--- config.mk ---
export PLATFORM = asap7
export DESIGN_NAME = fifo_tx_sequencer_flat
export DESIGN_NICKNAME = d
export VERILOG_FILES = /design/src/rtl/fifo_tx_sequencer_if.sv /design/src/rtl/fifo_tx_sequencer.sv /design/src/flat_wrapper.sv
export SDC_FILE = /design/constraint.sdc
export NUM_CORES = 1
export LEC_CHECK = 0
export ABC_AREA = 1
export BUFFER_PORTS_ARGS = -buffer_cell BUFx2_ASAP7_75t_R
export CAP_MARGIN = 20
export CORE_UTILIZATION = 43
export CORNER = BC
export DETAILED_ROUTE_END_ITERATION = 10
export PLACE_DENSITY = 0.69
export SLEW_MARGIN = 30
export SYNTH_ARGS = -nofsm -noshare
export SYNTH_HDL_FRONTEND = slang
export SYNTH_SLANG_ARGS = --single-unit
--- constraint.sdc ---
# times in ps, capacitances in fF
create_clock -name iClk -period 280 [get_ports iClk]
set_input_delay 28 -clock iClk [delete_from_list [all_inputs] [get_ports iClk]]
set_output_delay 28 -clock iClk [all_outputs]
set_load 5 [all_outputs]
--- src/rtl/fifo_tx_sequencer_if.sv ---
// ---------------------------------------------------------------------------
// fifo_tx_sequencer_if
// Bundle of the handshake and data signals between the transmit-FIFO drain
// sequencer, the UART transmit FIFO and the UART transmitter.
//
// Signals (names are from the sequencer's point of view):
//   iEnable        stream enable from the rest of the design
//   iFifoEmpty     FIFO empty flag
//   oFifoReadEn    single-cycle pop strobe to the FIFO
//   iFifoReadData  FIFO read data, valid the cycle after the pop
//   iTxBusy        transmitter busy (registered in the transmitter)
//   oTxStart       single-cycle start strobe to the transmitter
//   oTxData        byte handed to the transmitter
//   oBusy          sequencer is working on a byte
//   oByteCount     bytes started since reset, wrapping
//
// Modports:
//   master  the sequencer itself
//   slave   the FIFO/transmitter/controller side
// ---------------------------------------------------------------------------
interface fifo_tx_sequencer_if #(
  parameter int pFifoDataWidth = 8,
  parameter int pCountWidth    = 16
);
  logic                      iEnable;
  logic                      iFifoEmpty;
  logic                      oFifoReadEn;
  logic [pFifoDataWidth-1:0] iFifoReadData;
  logic                      iTxBusy;
  logic                      oTxStart;
  logic [pFifoDataWidth-1:0] oTxData;
  logic                      oBusy;
  logic [pCountWidth-1:0]    oByteCount;

  modport master (
    input  iEnable, iFifoEmpty, iFifoReadData, iTxBusy,
    output oFifoReadEn, oTxStart, oTxData, oBusy, oByteCount
  );

  modport slave (
    output iEnable, iFifoEmpty, iFifoReadData, iTxBusy,
    input  oFifoReadEn, oTxStart, oTxData, oBusy, oByteCount
  );
endinterface

--- src/rtl/fifo_tx_sequencer.sv ---
// ---------------------------------------------------------------------------
// fifo_tx_sequencer
// Drains the UART transmit FIFO into the UART transmitter one byte at a time.
// Pops a byte, waits out the FIFO's registered read latency, launches the
// byte with a one-cycle start pulse, waits for the transmitter to go idle and
// then holds off for a programmable number of gap cycles.
//
// Parameters:
//   pFifoDataWidth  byte width of FIFO and transmitter data
//   pGapCycles      idle clocks after each byte (0 = no gap)
//   pCountWidth     width of the sent-byte counter
//
// Ports:
//   iClk  system clock, rising edge
//   iRst  asynchronous active-high reset
//   bus   fifo_tx_sequencer_if.master (FIFO, transmitter and status signals)
// ---------------------------------------------------------------------------
module fifo_tx_sequencer #(
  parameter int pFifoDataWidth = 8,
  parameter int pGapCycles     = 2,
  parameter int pCountWidth    = 16
) (
  input logic                  iClk,
  input logic                  iRst,
  fifo_tx_sequencer_if.master  bus
);

  // Gap counter only has to hold pGapCycles; keep at least one bit so the
  // no-gap build still elaborates cleanly.
  localparam int lpGapWidth = (pGapCycles < 2) ? 1 : $clog2(pGapCycles + 1);

  typedef enum logic [2:0] {
    IDLE,
    POP,
    CAPTURE,
    START,
    WAIT_TX,
    GAP
  } tState;

  tState                     r_state;
  tState                     w_nextState;
  logic [pFifoDataWidth-1:0] r_txData;
  logic [pCountWidth-1:0]    r_byteCount;
  logic [lpGapWidth-1:0]     r_gapCount;
  logic                      r_guardDone;
  logic                      w_fifoReadEn;
  logic                      w_txStart;
  logic                      w_busy;

  // State register.
  always_ff @(posedge iClk or posedge iRst) begin
    if (iRst) begin
      r_state <= IDLE;
    end else begin
      r_state <= w_nextState;
    end
  end

  // Next-state and state-decoded outputs. Enable, empty and busy only matter
  // in IDLE, so a byte that has been popped always runs to completion.
  // WAIT_TX ignores iTxBusy in its first cycle because the transmitter's busy
  // flag is registered and cannot yet reflect the start pulse.
  always_comb begin
    w_nextState  = r_state;
    w_fifoReadEn = 1'b0;
    w_txStart    = 1'b0;
    w_busy       = (r_state != IDLE);
    case (r_state)
      IDLE: begin
        if (bus.iEnable && !bus.iFifoEmpty && !bus.iTxBusy) begin
          w_nextState = POP;
        end
      end
      POP: begin
        w_fifoReadEn = 1'b1;
        w_nextState  = CAPTURE;
      end
      CAPTURE: begin
        w_nextState = START;
      end
      START: begin
        w_txStart   = 1'b1;
        w_nextState = WAIT_TX;
      end
      WAIT_TX: begin
        if (r_guardDone && !bus.iTxBusy) begin
          w_nextState = (pGapCycles > 0) ? GAP : IDLE;
        end
      end
      GAP: begin
        if (r_gapCount == lpGapWidth'(1)) begin
          w_nextState = IDLE;
        end
      end
      default: begin
        w_nextState = IDLE;
      end
    endcase
  end

  // Datapath: captured byte, wrapping byte counter, WAIT_TX guard flag and
  // gap down-counter (loaded on the way into GAP).
  always_ff @(posedge iClk or posedge iRst) begin
    if (iRst) begin
      r_txData    <= '0;
      r_byteCount <= '0;
      r_gapCount  <= '0;
      r_guardDone <= 1'b0;
    end else begin
      if (r_state == CAPTURE) begin
        r_txData <= bus.iFifoReadData;
      end
      if (r_state == START) begin
        r_byteCount <= r_byteCount + pCountWidth'(1);
      end
      r_guardDone <= (r_state == WAIT_TX);
      if (r_state == WAIT_TX && w_nextState == GAP) begin
        r_gapCount <= lpGapWidth'(pGapCycles);
      end else if (r_state == GAP) begin
        r_gapCount <= r_gapCount - lpGapWidth'(1);
      end
    end
  end

  assign bus.oFifoReadEn = w_fifoReadEn;
  assign bus.oTxStart    = w_txStart;
  assign bus.oBusy       = w_busy;
  assign bus.oTxData     = r_txData;
  assign bus.oByteCount  = r_byteCount;

endmodule

--- src/flat_wrapper.sv ---
// flat-port wrapper written by rule: the top's interface ports become plain ports
module fifo_tx_sequencer_flat 
#(
  parameter int pFifoDataWidth = 8,
  parameter int pGapCycles     = 2,
  parameter int pCountWidth    = 16
)
  (iClk, iRst, bus_iEnable, bus_iFifoEmpty, bus_iFifoReadData, bus_iTxBusy, bus_oFifoReadEn, bus_oTxStart, bus_oTxData, bus_oBusy, bus_oByteCount);
  fifo_tx_sequencer_if #(.pFifoDataWidth(pFifoDataWidth), .pCountWidth(pCountWidth)) bus_i ();
  input logic iClk;
  input logic iRst;
  input wire logic [$bits(bus_i.iEnable)-1:0] bus_iEnable;
  input wire logic [$bits(bus_i.iFifoEmpty)-1:0] bus_iFifoEmpty;
  input wire logic [$bits(bus_i.iFifoReadData)-1:0] bus_iFifoReadData;
  input wire logic [$bits(bus_i.iTxBusy)-1:0] bus_iTxBusy;
  output wire logic [$bits(bus_i.oFifoReadEn)-1:0] bus_oFifoReadEn;
  output wire logic [$bits(bus_i.oTxStart)-1:0] bus_oTxStart;
  output wire logic [$bits(bus_i.oTxData)-1:0] bus_oTxData;
  output wire logic [$bits(bus_i.oBusy)-1:0] bus_oBusy;
  output wire logic [$bits(bus_i.oByteCount)-1:0] bus_oByteCount;
  assign bus_i.iEnable = bus_iEnable;
  assign bus_i.iFifoEmpty = bus_iFifoEmpty;
  assign bus_i.iFifoReadData = bus_iFifoReadData;
  assign bus_i.iTxBusy = bus_iTxBusy;
  assign bus_oFifoReadEn = bus_i.oFifoReadEn;
  assign bus_oTxStart = bus_i.oTxStart;
  assign bus_oTxData = bus_i.oTxData;
  assign bus_oBusy = bus_i.oBusy;
  assign bus_oByteCount = bus_i.oByteCount;
  fifo_tx_sequencer #(.pFifoDataWidth(pFifoDataWidth), .pGapCycles(pGapCycles), .pCountWidth(pCountWidth)) u_core (.iClk(iClk), .iRst(iRst), .bus(bus_i));
endmodule
==> flow_metrics.env, run 1 <==
export IMPL_critPathLaunchType="flop"
export IMPL_drive_gt1_share_pct=31.3
export IMPL_slew_violations=0
export IMPL_synth_seq_cells=30
export IMPL_hold_depth=4
export IMPL_cts_repair_resized=0
export IMPL_clk_transition_reported_paths_ps=19
export IMPL_leakagePower_nw=12.8
export IMPL_dieHeight_um=9.38
export IMPL_port_buffers=39
export IMPL_cts_tree="done"
export IMPL_setup_viol=0
export IMPL_areaGrowthSynthToFinish_pct=25.2
export IMPL_synth_top_cell_by_area="DFFASRHQNx1"
export IMPL_dieArea_um2=88.0
export IMPL_synth_xor_area_share_pct=7.59
export IMPL_slowest_delay_ps=79
export IMPL_syn_cell_area_um2=23.4
export IMPL_ys_top_cells_by_area="DFFASRHQNx1 49%, XOR2x2 6.8%, AND3x1 6.0%"
export IMPL_insertion_delay_ps=35
export IMPL_hpwl_um=299
export IMPL_clkSinkCount=30
export IMPL_start_util_pct=43.8
export IMPL_synth_compound_gate_area_share_pct=7.72
export IMPL_dr_first_iter_drc_count=17
export IMPL_vias_per_cell=5.13
export IMPL_drc=0
export IMPL_synth_fa_ha_area_share_pct=0
export IMPL_coreArea_um2=53.5
export IMPL_synthCells=161
export IMPL_wl_per_cell_um=1.31
export IMPL_grt_max_degree=31
export IMPL_worst_ep_arrival_time_ps=191
export IMPL_yosys_warnings=1
export IMPL_crit_family="flip-flops"
export IMPL_path_max_fanout=14
export IMPL_vias=1473
export IMPL_routed_wl_um=375
export IMPL_path_buf_inv=2
export IMPL_placedCellCount=280
export IMPL_synth_cell_types=25
export IMPL_hold_viol_final=0
export IMPL_cp_slowest_cell="DFFASRHQNx1"
export IMPL_regArea_um2=11.4
export IMPL_tightestPinTransition_ps=185
export IMPL_maxSlewHeadroom_pct=42.2
export IMPL_cap_violations=0
export IMPL_cp_depth=3
export IMPL_rows=27
export IMPL_numCtsBuffers=5
export IMPL_nNetsFinal=246
export IMPL_multi_input_area_um2=10.0
export IMPL_final_setup_skew_ps=2.25
export IMPL_holdBufCountCts=0
export IMPL_criticalPathCategory="reg2out"
export IMPL_dr_pass1_iters=3
export IMPL_clock_path_buffers=2
export IMPL_syn_area_per_cell_um2=0.146
export IMPL_grt_first_pass_wirelength_um=639
export IMPL_timing_fmax_ghz=4.58
export IMPL_grtUsageTotal_pct=5.79
export IMPL_hp_class="in2reg"
export IMPL_ys_seq_area_share_pct=48.5
export IMPL_grt_pass1_vias=1478
export IMPL_min_period_over_period_pct=78.0
export IMPL_fillers=317
export IMPL_power_density_nw_per_um2=21400
export IMPL_setup_tns_ps=0
export IMPL_crit_required_ps=252
export IMPL_min_period_ps=219
export IMPL_io_pins=40
export IMPL_final_antenna_net_count=0
export IMPL_synth_simple_gate_area_share_pct=27.6
export IMPL_crit_path_cell_trace="INVx1, OR3x2, BUFx2"
export IMPL_cts_htree_levels=2
export IMPL_netlist_area_leader_share_pct=48.5
export IMPL_status="finished clean"
export IMPL_vdd_drop_max_mv=4.57
export IMPL_endpoint_kind="primary output"
export IMPL_cts_root_buf="BUFx2"
export IMPL_postCtsSetupRepairBufs=0
export IMPL_reg2reg_depth=6
export IMPL_antenna_cells=0
export IMPL_finalNonFillerCells=287
export IMPL_die_w_um=9.38
export IMPL_synth_comb_area_leader="simple AND/OR/NAND/NOR gates"
export IMPL_grt_setup_unrepaired="false"
export IMPL_gp_congestion=0.510
export IMPL_gr_total_overflow=0
area by class of cell:
| class | instances | share of cell area, % |
|---|---|---|
| Sequential cell | 30 | 38.8 |
| Multi-Input combinational cell | 91 | 34.2 |
| Timing Repair Buffer | 39 | 9.69 |
| Inverter | 36 | 5.72 |
| Tap cell | 54 | 5.37 |
| Tie cell | 30 | 4.47 |
| Clock buffer | 7 | 1.74 |
cell usage in the layout, fill, tap and decap left out:
cell type / n
OA21x2: 2
INVx1: 32
DFFASRHQNx1: 30
NAND2x1: 14
AOI21x1: 4
AOI22x1: 1
OR3x2: 1
OAI21x1: 1
OR3x1: 2
AO21x1: 10
NOR3x2: 2
NOR3x1: 4
XOR2x1: 1
AND3x1: 16
NOR2x1: 14
AND2x2: 3
XOR2x2: 10
BUFx2: 46
NOR2x2: 3
AND5x1: 1
TIEHIx1: 30
INVx5: 1
INVx2: 3
NAND2x2: 2
per-layer routing:
layer,vias up,wire length [um],global-route usage [%]
M1,599,-,-
M2,775,156,12.7
M3,71,162,10.3
M4,28,33,2.11
M5,0,23,3.63
M6,0,0,0
M7,-,0,0
per-stage QoR:
stage	hold slack, ps	utilization [%]	total power, mW	setup slack [ps]	cell area [um^2]
after floorplan	32.7	-	0.495	98.1	24.7
after global placement	44.0	53.8	0.550	78.9	28.8
after detailed placement	42.3	53.8	0.551	75.8	28.8
after CTS	4.83	54.8	0.635	60.1	29.3
after global routing	4.42	54.8	0.653	51.5	29.3
final	6.77	54.8	0.629	61.5	29.3
synthesized netlist by cell type (all sizes together):
cell type / count
AND3: 16
NOR2: 17
AOI22: 1
AND2: 3
AOI21: 4
OR3: 3
OAI21: 1
AO21: 10
NOR3: 6
BUF: 3
NAND2: 16
INV: 36
OA21: 2
DFFASRHQN: 30
TIEHI: 1
XOR2: 11
AND5: 1
tightest hold or removal path, delay by kind of cell:
| family | cells | cell delay (ps) |
|---|---|---|
| AOI/OAI and AO/OA | 1 | 6 |
| buffers and inverters | 2 | 17 |
| and+or+nand+nor | 1 | 5 |
registers in the layout, indices dropped and copies added, names as in the netlist:
signal,flops
u_core.r_gapCount,2
u_core.r_guardDone,1
u_core.bus.oTxData,8
u_core.r_state,3
u_core.bus.oByteCount,16
power by group:
group / internal [mW] / switching, mW
combinational: 0.123 / 0.179
sequential: 0.197 / 0.0467
clock: 0.0331 / 0.0503
total: 0.353 / 0.276
worst paths after layout:
kind	slack, ps	endpoint	from
worst min-delay path	7	u_core.r_state[0]	bus_iTxBusy
max in group asynchronous	215	u_core.r_gapCount[0]	iRst
worst max register to register	72	u_core.bus.oByteCount[14]	u_core.r_state[0]
worst min register to register	44	u_core.bus.oByteCount[5]	u_core.bus.oByteCount[5]
worst max-delay path	61	bus_oBusy	u_core.r_state[0]
min in group asynchronous	39	u_core.bus.oTxData[1]	iRst
cells by family (layout without fill, tap and decap cells):
kind of cell / after synthesis / in the layout
xor gates and xnor gates: 11 / 11
DFF: 30 / 30
and+or+nand+nor: 62 / 62
AOI/OAI and AO/OA: 18 / 18
other: 1 / 30
buffers and inverters: 39 / 82
(Power assumes the default switching activity.)
==> run 2: changes to the inputs <==
--- a/config.mk
+++ b/config.mk
@@ -11,7 +11,7 @@
 export CORE_UTILIZATION = 43
 export CORNER = BC
 export DETAILED_ROUTE_END_ITERATION = 10
-export PLACE_DENSITY = 0.69
+export PLACE_DENSITY = 0.71
 export SLEW_MARGIN = 30
 export SYNTH_ARGS = -nofsm -noshare
 export SYNTH_HDL_FRONTEND = slang
==> constraint.sdc (replaced) <==
# times in ps, capacitances in fF
create_clock -name iClk -period 200 [get_ports iClk]
set_input_delay 20 -clock iClk [delete_from_list [all_inputs] [get_ports iClk]]
set_output_delay 20 -clock iClk [all_outputs]
set_load 5 [all_outputs]
==> flow_metrics.env, run 2 (synthesized netlist as in run 1, its figures left out) <==
export IMPL_status="finished clean"
export IMPL_holdBufCountCts=1
export IMPL_insertion_delay_ps=36
export IMPL_path_max_fanout=7
export IMPL_final_setup_skew_ps=3.25
export IMPL_cts_tree="done"
export IMPL_maxSlewHeadroom_pct=79.0
export IMPL_power_mw=0.951
export IMPL_grt_setup_unrepaired="false"
export IMPL_setup_viol=0
export IMPL_grtUsageTotal_pct=5.83
export IMPL_clk_transition_reported_paths_ps=22
export IMPL_leakagePower_nw=13.4
export IMPL_largest_reg_flops=16
export IMPL_cts_repair_resized=0
export IMPL_coreArea_um2=53.5
export IMPL_hold_viol_final=0
export IMPL_slowest_delay_ps=68
export IMPL_nNetsFinal=250
export IMPL_clkSinkCount=30
export IMPL_cts_root_buf="BUFx2"
export IMPL_die_w_um=9.38
export IMPL_rows=27
export IMPL_final_util_pct=56.0
export IMPL_min_period_over_period_pct=95.5
export IMPL_start_util_pct=43.8
export IMPL_tightestPinTransition_ps=67.1
export IMPL_vdd_drop_max_mv=6.09
export IMPL_grt_pass1_vias=1468
export IMPL_timing_fmax_ghz=5.23
export IMPL_postCtsSetupRepairBufs=0
export IMPL_layout_commonest_cell="BUFx2"
export IMPL_critPathLaunchType="flop"
export IMPL_slew_violations=0
export IMPL_wl_per_cell_um=1.33
export IMPL_dieHeight_um=9.38
export IMPL_io_pins=40
export IMPL_min_period_ps=191
export IMPL_dr_pass1_iters=4
export IMPL_grt_max_degree=31
export IMPL_antenna_cells=0
export IMPL_path_buf_inv=2
export IMPL_numCtsBuffers=5
export IMPL_gr_total_overflow=0
export IMPL_endpoint_kind="primary output"
export IMPL_routed_wl_um=388
export IMPL_dr_first_iter_drc_count=22
export IMPL_final_cell_mix="46 x BUFx2, 32 x INVx1, 30 x DFFASRHQNx1, 30 x TIEHIx1, 16 x AND3x1"
export IMPL_drc=0
export IMPL_vias_per_cell=5.27
export IMPL_gp_congestion=0.516
export IMPL_cts_htree_levels=2
export IMPL_wl_m2_um=143
export IMPL_crit_family="flip-flops"
export IMPL_cp_slowest_cell="DFFASRHQNx1"
export IMPL_clock_path_buffers=2
export IMPL_port_buffers=39
export IMPL_worst_slack_ps=8.97
export IMPL_hpwl_um=303
export IMPL_criticalPathCategory="reg2out"
export IMPL_drive_gt1_share_pct=32.8
export IMPL_crit_required_ps=180
export IMPL_dp_slack_ps=14.7
export IMPL_setup_tns_ps=0
export IMPL_vias=1539
export IMPL_crit_path_cell_trace="INVx1, OR3x2, BUFx2"
export IMPL_grt_first_pass_wirelength_um=644
export IMPL_power_density_nw_per_um2=31700
export IMPL_final_antenna_net_count=0
export IMPL_hp_class="in2reg"
export IMPL_wl_m3_um=182
export IMPL_cap_violations=0
export IMPL_dieArea_um2=88.0
export IMPL_wl_m4_um=38
export IMPL_areaGrowthSynthToFinish_pct=28.1
export IMPL_worst_ep_arrival_time_ps=171
run 2: changes by cell type in the layout (fill, tap and decap cells not counted):
cell,change
BUFx3,+3
BUFx8,+1
BUFx12,+1
run 2: path summary, 6_finish.rpt:
kind / from / end / slack (ps) / depth (start not counted)
setup reg to reg: u_core.r_state[1] / u_core.bus.oByteCount[10] / 11 / 5
hold / removal: bus_iFifoReadData[6] / u_core.bus.oTxData[6] / 3 / 3
min in group asynchronous: iRst / u_core.bus.oTxData[5] / 4 / 3
hold reg to reg: u_core.bus.oByteCount[5] / u_core.bus.oByteCount[5] / 44 / 1
max in group asynchronous: iRst / u_core.bus.oByteCount[14] / 177 / 3
setup / recovery: u_core.r_state[1] / bus_oBusy / 9 / 3
run 2: layout make-up:
type                            instances  area, um^2
Tap cell                               54        1.57
Multi-Input combinational cell         91        10.0
Inverter                               36        1.68
Sequential cell                        30        11.4
Fill cell                             299        23.5
Timing Repair Buffer                   43        3.18
Tie cell                               30        1.31
Clock buffer                            8       0.846
run 2: routing by layer:
layer	GRT usage [%]	up-vias	part of all wire, %
M4	2.81	29	9.8
M5	3.04	0	6.2
M7	0	-	0
M3	10.3	78	47
M1	-	607	-
M2	12.8	825	37
M6	0	0	0
run 2: power breakdown:
| group | internal (mW) | switching [mW] | leakage [nW] | total, mW |
|---|---|---|---|---|
| combinational | 0.182 | 0.265 | 9.57 | 0.447 |
| clock | 0.0958 | 0.0767 | 0.641 | 0.172 |
| sequential | 0.275 | 0.0564 | 3.23 | 0.331 |
| total | 0.553 | 0.398 | 13.4 | 0.951 |
run 2: worst min-delay path: cells and delay by family:
family / cells / cell delay, ps
compound gates: 1 / 12
simple gates: 1 / 11
buf+inv: 1 / 10
run 2: per-stage QoR:
stage | hold WS [ps] | instance area [um^2] | std cells
after CTS | 1.86 | 30.0 | 292
after global routing | 0.410 | 30.0 | 292
final | 2.62 | 30.0 | 292
after global placement | 37.7 | 29.1 | 283
after detailed placement | 37.9 | 29.1 | 283
after floorplan | 24.7 | 24.7 | 190
==> run 3: changes to the inputs <==
--- a/config.mk
+++ b/config.mk
@@ -8,10 +8,12 @@
 export ABC_AREA = 1
 export BUFFER_PORTS_ARGS = -buffer_cell BUFx2_ASAP7_75t_R
 export CAP_MARGIN = 20
-export CORE_UTILIZATION = 43
+export CELL_PAD_IN_SITES_DETAIL_PLACEMENT = 0
+export CELL_PAD_IN_SITES_GLOBAL_PLACEMENT = 2
+export CORE_UTILIZATION = 32
 export CORNER = BC
 export DETAILED_ROUTE_END_ITERATION = 10
-export PLACE_DENSITY = 0.71
+export PLACE_DENSITY = 0.78
 export SLEW_MARGIN = 30
 export SYNTH_ARGS = -nofsm -noshare
 export SYNTH_HDL_FRONTEND = slang
==> flow_metrics.env, run 3 (synthesized netlist as in run 1, its figures left out) <==
export IMPL_setup_viol=0
export IMPL_fillers=408
export IMPL_status="finished clean"
export IMPL_maxSlewHeadroom_pct=78.4
export IMPL_min_period_over_period_pct=95.4
export IMPL_slew_violations=0
export IMPL_port_buffers=39
export IMPL_vias=1532
export IMPL_wl_m2_um=171
export IMPL_hp_class="in2reg"
export IMPL_critPathLaunchType="flop"
export IMPL_dr_pass1_iters=3
export IMPL_final_antenna_net_count=0
export IMPL_clock_path_buffers=2
export IMPL_io_pins=40
export IMPL_grt_setup_unrepaired="false"
export IMPL_power_density_nw_per_um2=31500
export IMPL_final_cell_mix="45 x BUFx2, 32 x INVx1, 30 x DFFASRHQNx1, 30 x TIEHIx1, 16 x AND3x1"
export IMPL_start_util_pct=33.0
export IMPL_grt_pass1_vias=1522
export IMPL_die_w_um=10.6
export IMPL_seqPwrFrac_pct=34.8
export IMPL_switching_share_pct=41.6
export IMPL_p_int_mw=0.557
export IMPL_rows=31
export IMPL_min_period_ps=191
export IMPL_gp_congestion=0.529
export IMPL_final_setup_skew_ps=2.92
export IMPL_worst_ep_arrival_time_ps=171
export IMPL_final_util_pct=42.7
export IMPL_cts_root_buf="BUFx2"
export IMPL_dieHeight_um=10.6
export IMPL_clk_transition_reported_paths_ps=23
export IMPL_tightestPinTransition_ps=69.2
export IMPL_insertion_delay_ps=37
export IMPL_p_clk_share_pct=18.7
export IMPL_vdd_drop_max_mv=6.23
export IMPL_largest_reg_flops=16
export IMPL_dr_first_iter_drc_count=15
export IMPL_areaGrowthSynthToFinish_pct=29.2
export IMPL_cap_violations=0
export IMPL_hold_viol_final=0
export IMPL_p_comb_share_pct=46.6
export IMPL_crit_required_ps=180
export IMPL_wl_m3_um=185
export IMPL_cts_htree_levels=2
export IMPL_antenna_cells=0
export IMPL_grt_first_pass_wirelength_um=679
export IMPL_grt_max_degree=31
export IMPL_timing_fmax_ghz=5.24
export IMPL_numCtsBuffers=5
export IMPL_cts_tree="done"
export IMPL_drive_gt1_share_pct=32.8
export IMPL_hpwl_um=324
export IMPL_gr_total_overflow=0
export IMPL_setup_tns_ps=0
export IMPL_wl_m4_um=31
export IMPL_layout_commonest_cell="BUFx2"
export IMPL_vias_per_cell=5.11
export IMPL_nNetsFinal=250
export IMPL_switchingPower_mw=0.397
export IMPL_grtUsageTotal_pct=4.87
export IMPL_criticalPathCategory="reg2out"
export IMPL_leakagePower_nw=13.5
export IMPL_endpoint_kind="primary output"
export IMPL_dieArea_um2=111
export IMPL_clkSinkCount=30
export IMPL_path_max_fanout=7
export IMPL_wl_per_cell_um=1.38
export IMPL_routed_wl_um=413
export IMPL_coreArea_um2=71.0
export IMPL_drc=0
run 3: cell count changes in the layout (fill, tap and decap cells not counted):
cell / before / now
BUFx8: 1 / 3
BUFx12: 1 / 0
BUFx2: 46 / 45
run 3: power by group through the flow:
stage	registers, mW	clock network (mW)	logic [mW]
floorplan	0.326	0	0.367
global placement	0.337	0	0.449
detailed placement	0.339	0	0.448
CTS	0.332	0.181	0.451
global route	0.336	0.187	0.466
finish	0.332	0.178	0.445
run 3: stage by stage:
step | std cells | setup slack (ps) | power [mW] | cell area, um^2 | hold WS [ps]
after floorplan | 190 | 18.1 | 0.693 | 24.7 | 24.7
after global placement | 291 | 16.3 | 0.787 | 29.3 | 38.3
after detailed placement | 291 | 13.9 | 0.787 | 29.3 | 38.1
after CTS | 300 | 7.55 | 0.964 | 30.3 | 1.23
after global routing | 300 | 3.38 | 0.988 | 30.3 | 0.873
final | 300 | 9.25 | 0.955 | 30.3 | 1.48
run 3: final timing paths:
path,startpoint,to,slack [ps],cells past startpoint
setup / recovery,u_core.r_state[1],bus_oBusy,9,3
hold / removal,bus_iFifoReadData[4],u_core.bus.oTxData[4],1,3
setup reg to reg,u_core.r_state[1],u_core.bus.oByteCount[10],11,5
hold reg to reg,u_core.bus.oByteCount[5],u_core.bus.oByteCount[5],42,1
max in group asynchronous,iRst,u_core.bus.oByteCount[1],177,3
min in group asynchronous,iRst,u_core.bus.oByteCount[14],6,3
run 3: routing by layer:
layer / global-route usage, % / up-vias / part of all wire [%]
M1: - / 608 / -
M2: 10.9 / 821 / 41
M3: 8.89 / 76 / 45
M4: 1.68 / 27 / 7.5
M5: 2.58 / 0 / 5.8
M6: 0 / 0 / 0
M7: 0 / - / 0
run 3: critical path, stage by stage, from the launching register on:
cell and delay [ps]:
DFFASRHQNx1 67, INVx1 20, OR3x2 27, BUFx2 19
run 3: repair_timing:
item                      CTS  global route
setup buffers               0             0
hold endpoints to repair    1             0
hold buffers                1             0
resized for setup           0             0
run 3: area by class of cell:
type                    instances  area [um^2]  share of cell area [%]
flip-flops and latches         30         11.4                    37.6
inverters                      36         1.68                    5.54
repair buffers                 43         3.18                    10.5
well taps                      62         1.81                    5.97
tie cells                      30         1.31                    4.33
multi-input cells              91         10.0                    33.2
clock buffers                   8        0.889                    2.94
